`config.mk`:
```
export PLATFORM = ihp-sg13g2
export DESIGN_NAME = instr_fetch_flat
export DESIGN_NICKNAME = d
export VERILOG_FILES = /design/src/rtl/instr_fetch_if.sv /design/src/rtl/instr_fetch.sv /design/src/flat_wrapper.sv
export SDC_FILE = /design/constraint.sdc
export NUM_CORES = 1
export LEC_CHECK = 0
export BUFFER_PORTS_ARGS = -buffer_cell sg13g2_buf_2
export CAP_MARGIN = 20
export CORE_ASPECT_RATIO = 0.6
export CORE_MARGIN = 20
export CORE_UTILIZATION = 57
export DETAILED_ROUTE_END_ITERATION = 12
export GPL_ROUTABILITY_DRIVEN = 0
export PLACE_DENSITY = 0.88
export RECOVER_POWER = 100
export SYNTH_ARGS = -nofsm -noshare
export SYNTH_HDL_FRONTEND = slang
export SYNTH_SLANG_ARGS = --single-unit
```
`constraint.sdc`:
```
create_clock -name clk -period 1.9 [get_ports clk]
set_clock_uncertainty 0.15 [all_clocks]
set_input_delay 0.19 -clock clk [delete_from_list [all_inputs] [get_ports clk]]
set_output_delay 0.19 -clock clk [all_outputs]
set_load 0.1 [all_outputs]
```
`src/rtl/instr_fetch_if.sv`:
```
`default_nettype none
// ============================================================================
//  Module      : instr_fetch_if
//  Description : Fetch-side bus bundle: instruction memory port plus the
//                decode valid/ready handshake.
//  Revision    : 1.0 - initial release
// ============================================================================
interface instr_fetch_if #(
    parameter int ADDR_W = 12
);
    logic [ADDR_W-1:0] i_mem_addr;
    logic              i_mem_rd;
    logic [7:0]        i_mem_data;
    logic              instr_vld;
    logic              decode_rdy;
    logic [7:0]        instr_op;
    logic [7:0]        instr_imm;
    logic              instr_len2;
    logic [ADDR_W-1:0] instr_addr;
    logic [ADDR_W-1:0] next_addr;

    modport master (
        output i_mem_addr, i_mem_rd, instr_vld, instr_op, instr_imm,
               instr_len2, instr_addr, next_addr,
        input  i_mem_data, decode_rdy
    );

    modport slave (
        input  i_mem_addr, i_mem_rd, instr_vld, instr_op, instr_imm,
               instr_len2, instr_addr, next_addr,
        output i_mem_data, decode_rdy
    );
endinterface
`default_nettype wire

```
`src/rtl/instr_fetch.sv`:
```
`default_nettype none
// ============================================================================
//  Module      : instr_fetch
//  Description : Fetch stage: owns the PC, reads 1/2-byte instructions and
//                hands them to decode; redirects on JMP/CALL/RET.
//  Revision    : 1.0 - initial release
// ============================================================================
module instr_fetch #(
    parameter int                ADDR_W   = 12,
    parameter logic [ADDR_W-1:0] RESET_PC = '0
) (
    input  wire logic              clk,
    input  wire logic              reset,
    input  wire logic              fetch_en,
    input  wire logic              pc_branch,
    input  wire logic [ADDR_W-1:0] branch_addr,
    input  wire logic              ret_addr_en,
    input  wire logic [ADDR_W-1:0] ret_addr,
    instr_fetch_if.master          fif
);

    localparam logic [1:0] S_REQ  = 2'd0;
    localparam logic [1:0] S_OPD  = 2'd1;
    localparam logic [1:0] S_IMMD = 2'd2;
    localparam logic [1:0] S_OUT  = 2'd3;

    logic [1:0]        r_state;
    logic [1:0]        w_state_nxt;
    logic [ADDR_W-1:0] r_pc;
    logic [ADDR_W-1:0] r_instr_addr;
    logic [7:0]        r_instr_op;
    logic [7:0]        r_instr_imm;
    logic              r_instr_len2;
    logic              w_redirect;
    logic [ADDR_W-1:0] w_redirect_addr;
    logic [ADDR_W-1:0] w_next_addr;
    logic              w_mem_rd;
    logic [ADDR_W-1:0] w_mem_addr;
    logic              w_instr_vld;

    assign w_redirect      = pc_branch | ret_addr_en;
    assign w_redirect_addr = pc_branch ? branch_addr : ret_addr;
    assign w_next_addr     = r_instr_addr + ADDR_W'(1)
                           + {{(ADDR_W-1){1'b0}}, r_instr_len2};

    always_ff @(posedge clk) begin
        if (reset) begin
            r_state <= S_REQ;
        end else begin
            r_state <= w_state_nxt;
        end
    end

    always_comb begin
        w_state_nxt = r_state;
        if (w_redirect) begin
            w_state_nxt = S_REQ;
        end else begin
            case (r_state)
                S_REQ:   if (fetch_en) w_state_nxt = S_OPD;
                S_OPD:   w_state_nxt = fif.i_mem_data[7] ? S_IMMD : S_OUT;
                S_IMMD:  w_state_nxt = S_OUT;
                S_OUT:   if (fif.decode_rdy) w_state_nxt = fetch_en ? S_OPD : S_REQ;
                default: w_state_nxt = S_REQ;
            endcase
        end
    end

    // A redirect kills both the request and the presented instruction in the
    // same cycle, so neither wrong-path fetches nor wrong-path accepts occur.
    always_comb begin
        w_mem_rd    = 1'b0;
        w_mem_addr  = r_pc;
        w_instr_vld = 1'b0;
        case (r_state)
            S_REQ: begin
                w_mem_rd = fetch_en;
            end
            S_OPD: begin
                w_mem_rd   = fif.i_mem_data[7];
                w_mem_addr = r_pc + ADDR_W'(1);
            end
            S_OUT: begin
                w_instr_vld = 1'b1;
                w_mem_rd    = fif.decode_rdy & fetch_en;
                w_mem_addr  = w_next_addr;
            end
            default: ;
        endcase
        if (w_redirect || reset) begin
            w_mem_rd    = 1'b0;
            w_instr_vld = 1'b0;
        end
    end

    always_ff @(posedge clk) begin
        if (reset) begin
            r_pc         <= RESET_PC;
            r_instr_addr <= RESET_PC;
            r_instr_op   <= 8'h00;
            r_instr_imm  <= 8'h00;
            r_instr_len2 <= 1'b0;
        end else if (w_redirect) begin
            r_pc <= w_redirect_addr;
        end else begin
            case (r_state)
                S_OPD: begin
                    r_instr_op   <= fif.i_mem_data;
                    r_instr_addr <= r_pc;
                    r_instr_len2 <= fif.i_mem_data[7];
                    if (!fif.i_mem_data[7]) r_instr_imm <= 8'h00;
                end
                S_IMMD: begin
                    r_instr_imm <= fif.i_mem_data;
                end
                S_OUT: begin
                    if (fif.decode_rdy) r_pc <= w_next_addr;
                end
                default: ;
            endcase
        end
    end

    assign fif.i_mem_rd   = w_mem_rd;
    assign fif.i_mem_addr = w_mem_addr;
    assign fif.instr_vld  = w_instr_vld;
    assign fif.instr_op   = r_instr_op;
    assign fif.instr_imm  = r_instr_imm;
    assign fif.instr_len2 = r_instr_len2;
    assign fif.instr_addr = r_instr_addr;
    assign fif.next_addr  = w_next_addr;

endmodule
`default_nettype wire

```
`src/flat_wrapper.sv`:
```
// flat-port wrapper written by rule: the top's interface ports become plain ports
module instr_fetch_flat 
#(
    parameter int                ADDR_W   = 12,
    parameter logic [ADDR_W-1:0] RESET_PC = '0
)
  (clk, reset, fetch_en, pc_branch, branch_addr, ret_addr_en, ret_addr, fif_i_mem_addr, fif_i_mem_rd, fif_instr_vld, fif_instr_op, fif_instr_imm, fif_instr_len2, fif_instr_addr, fif_next_addr, fif_i_mem_data, fif_decode_rdy);
  instr_fetch_if #(.ADDR_W(ADDR_W)) fif_i ();
  input  wire logic clk;
  input  wire logic reset;
  input  wire logic fetch_en;
  input  wire logic pc_branch;
  input  wire logic [ADDR_W-1:0] branch_addr;
  input  wire logic ret_addr_en;
  input  wire logic [ADDR_W-1:0] ret_addr;
  output wire logic [$bits(fif_i.i_mem_addr)-1:0] fif_i_mem_addr;
  output wire logic [$bits(fif_i.i_mem_rd)-1:0] fif_i_mem_rd;
  output wire logic [$bits(fif_i.instr_vld)-1:0] fif_instr_vld;
  output wire logic [$bits(fif_i.instr_op)-1:0] fif_instr_op;
  output wire logic [$bits(fif_i.instr_imm)-1:0] fif_instr_imm;
  output wire logic [$bits(fif_i.instr_len2)-1:0] fif_instr_len2;
  output wire logic [$bits(fif_i.instr_addr)-1:0] fif_instr_addr;
  output wire logic [$bits(fif_i.next_addr)-1:0] fif_next_addr;
  input wire logic [$bits(fif_i.i_mem_data)-1:0] fif_i_mem_data;
  input wire logic [$bits(fif_i.decode_rdy)-1:0] fif_decode_rdy;
  assign fif_i_mem_addr = fif_i.i_mem_addr;
  assign fif_i_mem_rd = fif_i.i_mem_rd;
  assign fif_instr_vld = fif_i.instr_vld;
  assign fif_instr_op = fif_i.instr_op;
  assign fif_instr_imm = fif_i.instr_imm;
  assign fif_instr_len2 = fif_i.instr_len2;
  assign fif_instr_addr = fif_i.instr_addr;
  assign fif_next_addr = fif_i.next_addr;
  assign fif_i.i_mem_data = fif_i_mem_data;
  assign fif_i.decode_rdy = fif_decode_rdy;
  instr_fetch #(.ADDR_W(ADDR_W), .RESET_PC(RESET_PC)) u_core (.clk(clk), .reset(reset), .fetch_en(fetch_en), .pc_branch(pc_branch), .branch_addr(branch_addr), .ret_addr_en(ret_addr_en), .ret_addr(ret_addr), .fif(fif_i));
endmodule
```
# Yosys cells after proc, flatten, opt, wreduce, memory -nomap -nowiden
# Index checks and enable logic that the tools add are counted.
classes:
  n_addsub: 3
  eq_ne: 6
  mux: 16
  n_bitwise: 3
  n_reduce_logical: 10
op_table:
  columns: ["cell", "count"]
  rows:
  - ["12-bit two-way mux", 4]
  - ["12-bit by 1-bit adder with 12-bit output, second input constant", 2]
  - ["12-bit one-hot mux with 2 select lines", 1]
  - ["8-bit one-hot mux with 2 select lines", 1]
  - ["12-bit by 1-bit adder with 12-bit output", 1]
  - ["8-bit two-way mux", 1]
  - ["2-bit one-hot mux with 4 select lines", 1]
  - ["2-bit inequality test, second input constant", 3]
  - ["2-bit AND reduction", 3]
  - ["2-bit nonzero test", 3]
  - ["1-bit two-way mux", 5]
  - ["2-bit == test, second input constant", 2]
  - ["2-bit two-way mux", 2]
  - ["1-bit one-hot mux with 3 select lines", 1]
  - ["3-bit AND reduction", 1]
  - ["2-bit by 1-bit == test with 1-bit output, second input constant", 1]
  - ["2-bit logical NOT", 1]
  - ["2-bit OR reduction", 1]
  - ["1-bit bitwise AND", 1]
  - ["1-bit logical OR", 1]
  - ["1-bit NOT", 1]
  - ["1-bit OR", 1]
word_totals:
  regBits: 43
  input_bits: 38

# Logic depth before layout (Yosys ltp)
# Gate-level depths: netlist of the first run.
depth:
  word_depth: 5
  mapped_depth: 7

# Least setup slack after synthesis of the first run
# No wires, ideal clock.
synth_path:
  kind: "reg2out"
  startpoint: "reg u_core.r_instr_addr[3] (netlist: u_core.fif.instr_addr[3])"
  endpoint: "out fif_i_mem_addr[11]"
  arrival_ns: 2.535
  t_required_ns: 1.560
  slack_ns: -0.975
  stages_incl_launch_ff: 6
  path_buffers: 0
  cell_sequence: "dfrbpq_1 nand4_1 nor4_1 xor2_1 nor2_1 a21oi_1"
synth_via:
  elab_chain_len: 3
synth_lines:
  columns: ["item", "line_no", "text"]
  rows:
  - ["from (decl)", "instr_fetch.sv:30", "logic [ADDR_W-1:0] r_instr_addr;"]
  - ["from (signal assigned)", "instr_fetch.sv:109", "r_instr_addr <= r_pc;"]
  - ["12-bit by 1-bit adder with 12-bit output", "instr_fetch.sv:43", "assign w_next_addr = r_instr_addr + ADDR_W'(1)"]
  - ["12-bit by 1-bit adder with 12-bit output", "instr_fetch.sv:44", "+ {{(ADDR_W-1){1'b0}}, r_instr_len2};"]
  - ["net fif_next_addr[11]", "flat_wrapper.sv:23", "output wire logic [$bits(fif_i.next_addr)-1:0] fif_next_addr;"]
  - ["12-bit one-hot mux with 2 select lines", "instr_fetch.sv:75", "case (r_state)"]
  - ["to (decl)", "flat_wrapper.sv:16", "output wire logic [$bits(fif_i.i_mem_addr)-1:0] fif_i_mem_addr;"]
# The timed path passes the listed nets, and every way through them passes these cells.

# Final worst setup path of the first run
layout_path:
  startpoint: "reg u_core.r_instr_addr[3] (netlist: u_core.fif.instr_addr[3])"
  endpoint: "out fif_i_mem_addr[7]"
layout_via:
  elab_chain_len: 3
layout_lines:
  columns: ["item", "line_no"]
  rows:
  - ["12-bit by 1-bit adder with 12-bit output", "instr_fetch.sv:43"]
  - ["12-bit by 1-bit adder with 12-bit output", "instr_fetch.sv:44"]
  - ["12-bit one-hot mux with 2 select lines", "instr_fetch.sv:75"]
# Every way passes these cells.

==> results of run 1 <==
routing by layer:
metal | part of all wire | GRT usage | vias up
Metal5 | 0.0018 | 0 | -
Metal4 | 0.056 | 0 | 2
Metal3 | 0.46 | 0.162 | 133
Metal2 | 0.48 | 0.251 | 1339
Metal1 | - | - | 1492
per-stage QoR:
step	utilization	power (mW)
2_1_floorplan	-	1.41
3_3_place_gp	0.793	1.48
3_5_place_dp	0.793	1.49
4_1_cts	0.836	1.90
5_1_grt	0.833	1.95
6_report	0.833	1.90
registers in the layout (all words and copies together) (netlist names):
name,flops
u_core.fif.instr_op,8
u_core.r_pc,12
u_core.fif.instr_imm,8
u_core.fif.instr_addr,12
u_core.r_state,2
worst max-delay path: cells and delay by family (launching register included):
kind	cells	cell delay, ps
DFF	1	220
buffers and inverters	2	370
and+or+nand+nor	3	380
xor gates and xnor gates	1	230
AOI/OAI and AO/OA	1	70
cell type report:
cell class / count / share of cell area
clock buffers: 10 / 0.0220
multi-input cells: 261 / 0.389
flip-flops and latches: 42 / 0.332
tie cells: 42 / 0.0486
clock inverters: 6 / 0.00521
repair buffers: 132 / 0.189
inverters: 17 / 0.0148
how the worst max path moves through the flow:
stage	from	to	cells after the start
final	u_core.fif.instr_addr[3]$_SDFFE_PP0P_	fif_i_mem_addr[7]	7
after global routing	u_core.fif.instr_addr[3]$_SDFFE_PP0P_	fif_i_mem_addr[9]	7
after CTS	u_core.fif.instr_addr[4]$_SDFFE_PP0P_	fif_i_mem_addr[7]	6
after detailed placement	u_core.fif.instr_addr[4]$_SDFFE_PP0P_	fif_i_mem_addr[7]	6
after global placement	ret_addr_en	u_core.fif.instr_addr[9]$_SDFFE_PP0P_	6
after floorplan	u_core.fif.instr_op[7]$_SDFFE_PP0P_	fif_i_mem_addr[2]	4
power breakdown:
part           internal (mW)  switching [mW]  total [mW]
Sequential              1.22          0.0218        1.24
Combinational         0.0807           0.169       0.249
Clock                  0.190           0.219       0.409
logic make-up (layout without fill, tap and decap cells):
group / Yosys count / count (layout) / synth area share
xor gates and xnor gates: 19 / 19 / 0.0582
other: 1 / 42 / 0.00153
and+or+nand+nor: 140 / 140 / 0.242
muxes: 2 / 2 / 0.00765
buffers and inverters: 39 / 165 / 0.0551
DFF: 42 / 42 / 0.434
AOI/OAI and AO/OA: 100 / 100 / 0.202
what timing repair did:
action / 4_1_cts / 5_1_grt
gates resized for setup: 0 / 2
setup buffers: 0 / 5
endpoints found under the hold margin: 16 / 0
endpoints found under the setup margin: 0 / 9
hold buffers: 9 / 0
cells in the mapped netlist (all sizes together) (4+ instances only):
| cell type | count | area [sq um] |
|---|---|---|
| nand2 | 65 | 472 |
| a21oi | 51 | 463 |
| dfrbpq | 42 | 2060 |
| o21ai | 36 | 327 |
| nor2 | 24 | 181 |
| buf | 22 | 169 |
| inv | 17 | 92.5 |
| nand3 | 13 | 118 |
| nor3 | 12 | 116 |
| xor2 | 12 | 174 |
| nor2b | 7 | 63.5 |
| xnor2 | 7 | 102 |
| a221oi | 6 | 87.1 |
| nor4 | 6 | 65.3 |
| a22oi | 5 | 54.2 |
| nand4 | 5 | 54.4 |
| nand2b | 4 | 36.3 |
==> flow_summary.yaml, run 1 <==
sta:
  measured_slew_at_the_worst_slew_check_pin_ps: 491
  final-setup-viol-count: 0
  timing.final.max_slew_violations: 0
  grt_setup_unrepaired: "no"
  drv_fanout: 0
  timing_hold_violations_final: 0
  timing.hold.ws_ps: 14.9
  fin_crit_ps: 1850
  relSlewSlack: 0.804
  final.period_utilization: 0.975
  fin_tns_setup_ps: 0
  fmax_mhz: 540
  fin_ws_ps: 47.5
power:
  vdd.ir_drop.worst_mv: 4.43
  leakage_nw: 112
  power_per_cell_area_nw_per_um2: 302
logic_synthesis:
  yosysWarnings: 1
  synthesis.area_sq_um: 4740
  synthesis_stage_register_bit_count: 42
  syn-mean-instance-area_sq_um: 13.8
  yosys.cell_types.count: 27
  synth_seq_area_share: 0.434
  syn-instance-count: 343
  synth_flop_cell: "dfrbpq_1"
placed_design:
  placed_cells: 480
  detailedPlacementHpwl_um: 10400
  dpl-instance-area_sq_um: 5970
  io_buffer_count: 92
  pre_cts_ws_ps: 296
worst_setup_path:
  critical_path.max_stage_delay_ps: 250
  timing.rr.start: "u_core.r_state[1]$_SDFFE_PP0P_"
  critical_path_sink_type: "output pin"
  critical_path.max_fanout: 6
  crit_chain: "nand4_1, buf_4, nor3_1, xnor2_1, nand2_1, o21ai_1, buf_2"
  rr_endpoint: "u_core.fif.instr_addr[9]$_SDFFE_PP0P_"
  reg2reg_depth: 5
  worst_setup_path_start_kind: "flop"
  critical-path-slowest-cell: "buf_2"
  rrSetupSlack_ps: 410
  crit_arrival_ps: 1510
  worst_ep_required_time_ps: 1560
  timing_worst_setup_path_type: "flop to output pin"
clock_network:
  tritoncts_clock_tree: "done"
  clock-root-buffer: "buf_4"
  cts.reportedPaths.clkPinSlew_ps: 50
  htreeDepth: 3
  clkSinkCount: 42
  clock_path_buffers: 2
  cts-buffers-inserted: 9
  clk-insertion-delay-late_ps: 230
grt:
  via_count_of_the_first_global_routing_pass: 2870
  total_congestion_overflow: 0
  antenna_found_initial: 0
  global_route_wire_length_before_repair_um: 19800
  groute.usage.overall: 0.101
  largest_net_degree_at_the_start_of_global_routing: 9
finish:
  num_antenna_cells: 0
  instances_no_fill: 510
  final_common_cell: "buf_1"
  mostFrequentLayoutCells: "66 x buf_1, 63 x nand2_1, 54 x buf_2, 49 x a21oi_1, 42 x tiehi"
  multi_input_area_sq_um: 2440
  layout-drive-gt1-share: 0.171
  finish.net_count: 543
  postLayoutCellArea_sq_um: 6270
  flow.area_growth_from_synthesis_pct: 32.3
  seqCellArea_sq_um: 2080
  final.fill_count: 330
detailed_routing:
  routed_via_density: 5.82
  wirelength_metal2_um: 6280
  drt_iter0_drc: 301
  route.detailed.drc: 0
  detailedRoute.firstPassIterationCount: 4
  wl_metal3_um: 6080
  detailroute.via_count: 2966
  wl_metal4_um: 741
  detail_route.wl_per_cell_um: 25.7
  drt-total-wl_um: 13100
  count_of_antenna_violating_nets_left_after_detailed_routing: 0
worst_hold_path:
  start_point_of_the_worst_min_delay_path: "branch_addr[9]"
  min_delay_path_depth: 3
  hold-path-endpoint: "u_core.r_pc[9]$_SDFFE_PP0P_"
  holdCritPathClass: "input port to flop"
die:
  die_width_um: 158
  initial_core_util: 0.630
  floorplan.core_area_sq_um: 7530
  dieHeight_um: 111
  floorplan.tapcells: 0
  design.portCount: 93
  rows: 17
  die_area_sq_um: 17500
run_status:
  status: "complete, no violations"
run:
  maxCapViolations: 0
(Power assumes the default switching activity.)
==> run 2, diff against run 1 <==
--- a/config.mk
+++ b/config.mk
@@ -5,14 +5,14 @@
 export SDC_FILE = /design/constraint.sdc
 export NUM_CORES = 1
 export LEC_CHECK = 0
-export BUFFER_PORTS_ARGS = -buffer_cell sg13g2_buf_2
 export CAP_MARGIN = 20
 export CORE_ASPECT_RATIO = 0.6
 export CORE_MARGIN = 20
-export CORE_UTILIZATION = 57
+export CORE_UTILIZATION = 68
 export DETAILED_ROUTE_END_ITERATION = 12
+export DONT_BUFFER_PORTS = 1
 export GPL_ROUTABILITY_DRIVEN = 0
-export PLACE_DENSITY = 0.88
+export PLACE_DENSITY = 0.87
 export RECOVER_POWER = 100
 export SYNTH_ARGS = -nofsm -noshare
 export SYNTH_HDL_FRONTEND = slang
==> flow_summary.yaml, run 2 <==
grt:
  antenna_found_initial: 0
  largest_net_degree_at_the_start_of_global_routing: 21
logic_synthesis:
  syn-mean-instance-area_sq_um: 13.8
  synth_top_area_cell: "dfrbpq_1"
  synth_area_leaders: "dfrbpq_1 43%, nand2_1 10%, a21oi_1 9.8%"
  synth.top_cells.by_count: "65 x nand2_1, 51 x a21oi_1, 42 x dfrbpq_1"
  synth_largest_type_area_fraction: 0.434
  synthesis.area_sq_um: 4740
  synth_seq_area_share: 0.434
  synth_flop_cell: "dfrbpq_1"
  yosysWarnings: 1
  yosys.cell_types.count: 27
  syn-instance-count: 343
  synth_most_common_cell: "nand2_1"
  synthesis_stage_register_bit_count: 42
sta:
  worstEndpointGrtRepair: "u_core.fif.instr_addr[9]$_SDFFE_PP0P_/D"
  timing.worst_endpoint.kind: "register data pin"
clock_network:
  cts-buffers-inserted: 9
  clock_path_buffers: 2
  clkSinkCount: 42
  cts_repair_resize_count: 0
  htreeDepth: 3
  clock-root-buffer: "buf_4"
die:
  dieHeight_um: 105
  design.portCount: 93
  rows: 16
  initial_core_util: 0.729
  die_width_um: 148
run_status:
  firstError: "[ERROR DPL-0033] detailed placement checks failed during check placement."
  outcome.stop_stage: "5_1_grt"
  status: "did not finish"
placed_design:
  detailedPlacementHpwl_um: 9850
  dpl-instance-area_sq_um: 5540
  placed_cells: 416
  io_buffer_count: 0
[run 2: kinds of logic after synthesis]
kind of cell	Yosys count	share of synthesized area
other	1	0.00153
XOR/XNOR	19	0.0582
multiplexers	2	0.00765
AND/OR/NAND/NOR	140	0.242
flip-flops	42	0.434
buffers and inverters	39	0.0551
AO/OA/AOI/OAI	100	0.202
[run 2: metrics by stage]
step | setup slack (ps) | TNS, ps | hold WS, ps
floorplan | -538 | -5030 | 141
global placement | 394 | 0 | 111
detailed placement | 359 | 0 | 110
CTS | 1.44 | 0 | 1.75
[run 2: what timing repair did]
item / in CTS
hold endpoints to repair: 41
hold buffers: 38
setup buffers: 0
setup endpoints to repair: 0
==> run 3, diff against run 2 <==
--- a/config.mk
+++ b/config.mk
@@ -6,13 +6,12 @@
 export NUM_CORES = 1
 export LEC_CHECK = 0
 export CAP_MARGIN = 20
-export CORE_ASPECT_RATIO = 0.6
 export CORE_MARGIN = 20
-export CORE_UTILIZATION = 68
+export CORE_UTILIZATION = 40
 export DETAILED_ROUTE_END_ITERATION = 12
 export DONT_BUFFER_PORTS = 1
 export GPL_ROUTABILITY_DRIVEN = 0
-export PLACE_DENSITY = 0.87
+export PLACE_DENSITY_LB_ADDON = 0.15
 export RECOVER_POWER = 100
 export SYNTH_ARGS = -nofsm -noshare
 export SYNTH_HDL_FRONTEND = slang
==> flow_summary.yaml, run 3 (synthesized netlist as in run 1, its figures left out) <==
grt:
  via_count_of_the_first_global_routing_pass: 2674
  global_route_wire_length_before_repair_um: 18700
  largest_net_degree_at_the_start_of_global_routing: 39
  antenna_found_initial: 0
  groute.usage.overall: 0.0771
  total_congestion_overflow: 0
worst_setup_path:
  worst_ep_required_time_ps: 1870
  critical_path.max_stage_delay_ps: 390
  reg2reg_depth: 5
  critPathMostFrequentCell: "dlygate4sd3_1"
  timing_worst_setup_path_type: "input port to flop"
  crit_chain: "dlygate4sd3_1, buf_1, inv_1, o21ai_1, dlygate4sd3_1, a21oi_1, dlygate4sd3_1"
  critical-path-slowest-cell: "dlygate4sd3_1"
  worst_setup_path_start_kind: "input port"
  critical_path_sink_type: "flop"
  crit_arrival_ps: 1790
  critical_path.max_fanout: 14
die:
  floorplan.tapcells: 0
  design.portCount: 93
  initial_core_util: 0.413
  die_area_sq_um: 22200
  die_width_um: 149
  dieHeight_um: 149
  rows: 28
  floorplan.core_area_sq_um: 11500
clock_network:
  clock_path_buffers: 2
  htreeDepth: 3
  cts.reportedPaths.clkPinSlew_ps: 50
  tritoncts_clock_tree: "done"
  clkSinkCount: 42
  clock-root-buffer: "buf_4"
  cts-buffers-inserted: 9
  clk-insertion-delay-late_ps: 230
power:
  leakage_nw: 363
  vdd.ir_drop.worst_mv: 6.19
  power_per_cell_area_nw_per_um2: 310
detailed_routing:
  wirelength_metal2_um: 6550
  route.detailed.drc: 0
  detailroute.via_count: 2652
  detail_route.wl_per_cell_um: 26.9
  wl_metal3_um: 5790
  drt-total-wl_um: 12500
  detailedRoute.firstPassIterationCount: 4
  count_of_antenna_violating_nets_left_after_detailed_routing: 0
  wl_metal4_um: 169
  drt_iter0_drc: 128
  routed_via_density: 5.70
worst_hold_path:
  holdCritPathClass: "input port to flop"
  min_delay_path_depth: 3
run:
  maxCapViolations: 0
sta:
  grt_setup_unrepaired: "no"
  fin_crit_ps: 1820
  timing_hold_violations_final: 0
  final.period_utilization: 0.960
  timing.hold.ws_ps: 0.230
  final-setup-viol-count: 0
  drv_fanout: 0
  fmax_mhz: 548
  measured_slew_at_the_worst_slew_check_pin_ps: 822
  timing.final.max_slew_violations: 0
  fin_tns_setup_ps: 0
  relSlewSlack: 0.672
finish:
  flow.area_growth_from_synthesis_pct: 29.1
  fin_util: 0.533
  layout-drive-gt1-share: 0.0989
  final_common_cell: "nand2_1"
  postLayoutCellArea_sq_um: 6120
  mostFrequentLayoutCells: "63 x nand2_1, 49 x a21oi_1, 42 x tiehi, 38 x buf_1, 37 x dfrbpq_1"
  final.fill_count: 680
  finish.net_count: 498
  num_antenna_cells: 0
run_status:
  status: "complete, no violations"
placed_design:
  dpl-instance-area_sq_um: 5530
  detailedPlacementHpwl_um: 9670
  io_buffer_count: 0
-- run 3: layout make-up --
cell class                 instances  area (sq um)  area share
sequential                        42          2070       0.338
multi-input combinational        261          2440       0.399
tie                               42           305      0.0498
timing repair buffer              87          1050       0.171
inverter                          17          92.5      0.0151
clock inverter                     6          32.7     0.00533
clock buffer                      10           138      0.0225
-- run 3: worst max-delay path, delay by kind of cell --
kind	cells	cell delay, ps
buffers and inverters	5	1460
AO/OA/AOI/OAI	2	150
-- run 3: timing repair --
item,in CTS,in global routing
endpoints found under the hold margin,41,0
setup buffers,0,1
hold buffers,26,0
resized for setup,0,3
endpoints found under the setup margin,0,6
-- run 3: per-layer routing --
layer   part of all wire  track usage  up-vias
Metal1                 -            -     1406
Metal2              0.52        0.190     1213
Metal3              0.46        0.126       33
Metal4             0.014            0        0
Metal5                 0            0        -
-- run 3: path summary, 6_finish.rpt --
path                                                       startpoint                               endpoint  slack [ps]
worst min register to register  u_core.fif.instr_addr[1]$_SDFFE_PP0P_  u_core.fif.instr_addr[1]$_SDFFE_PP0P_         180
worst min-delay path                                        pc_branch            u_core.r_pc[4]$_SDFFE_PP0P_         0.2
worst max register to register  u_core.fif.instr_addr[5]$_SDFFE_PP0P_            u_core.r_pc[5]$_SDFFE_PP0P_         170
worst max-delay path                                        pc_branch            u_core.r_pc[2]$_SDFFE_PP0P_          80
-- run 3: power by group --
group          total, mW  internal [mW]  switching (mW)
clock network      0.407          0.190           0.217
logic              0.248         0.0954           0.153
registers           1.24           1.22          0.0244
-- run 3: stage by stage --
| step | total power [mW] | setup slack [ps] | instances |
|---|---|---|---|
| 6_report | 1.90 | 75.3 | 465 |
| 5_1_grt | 1.96 | 2.78 | 465 |
| 4_1_cts | 1.92 | 51.7 | 457 |
| 3_5_place_dp | 1.46 | 319 | 415 |
| 3_3_place_gp | 1.46 | 322 | 415 |
| 2_1_floorplan | 1.41 | -538 | 384 |
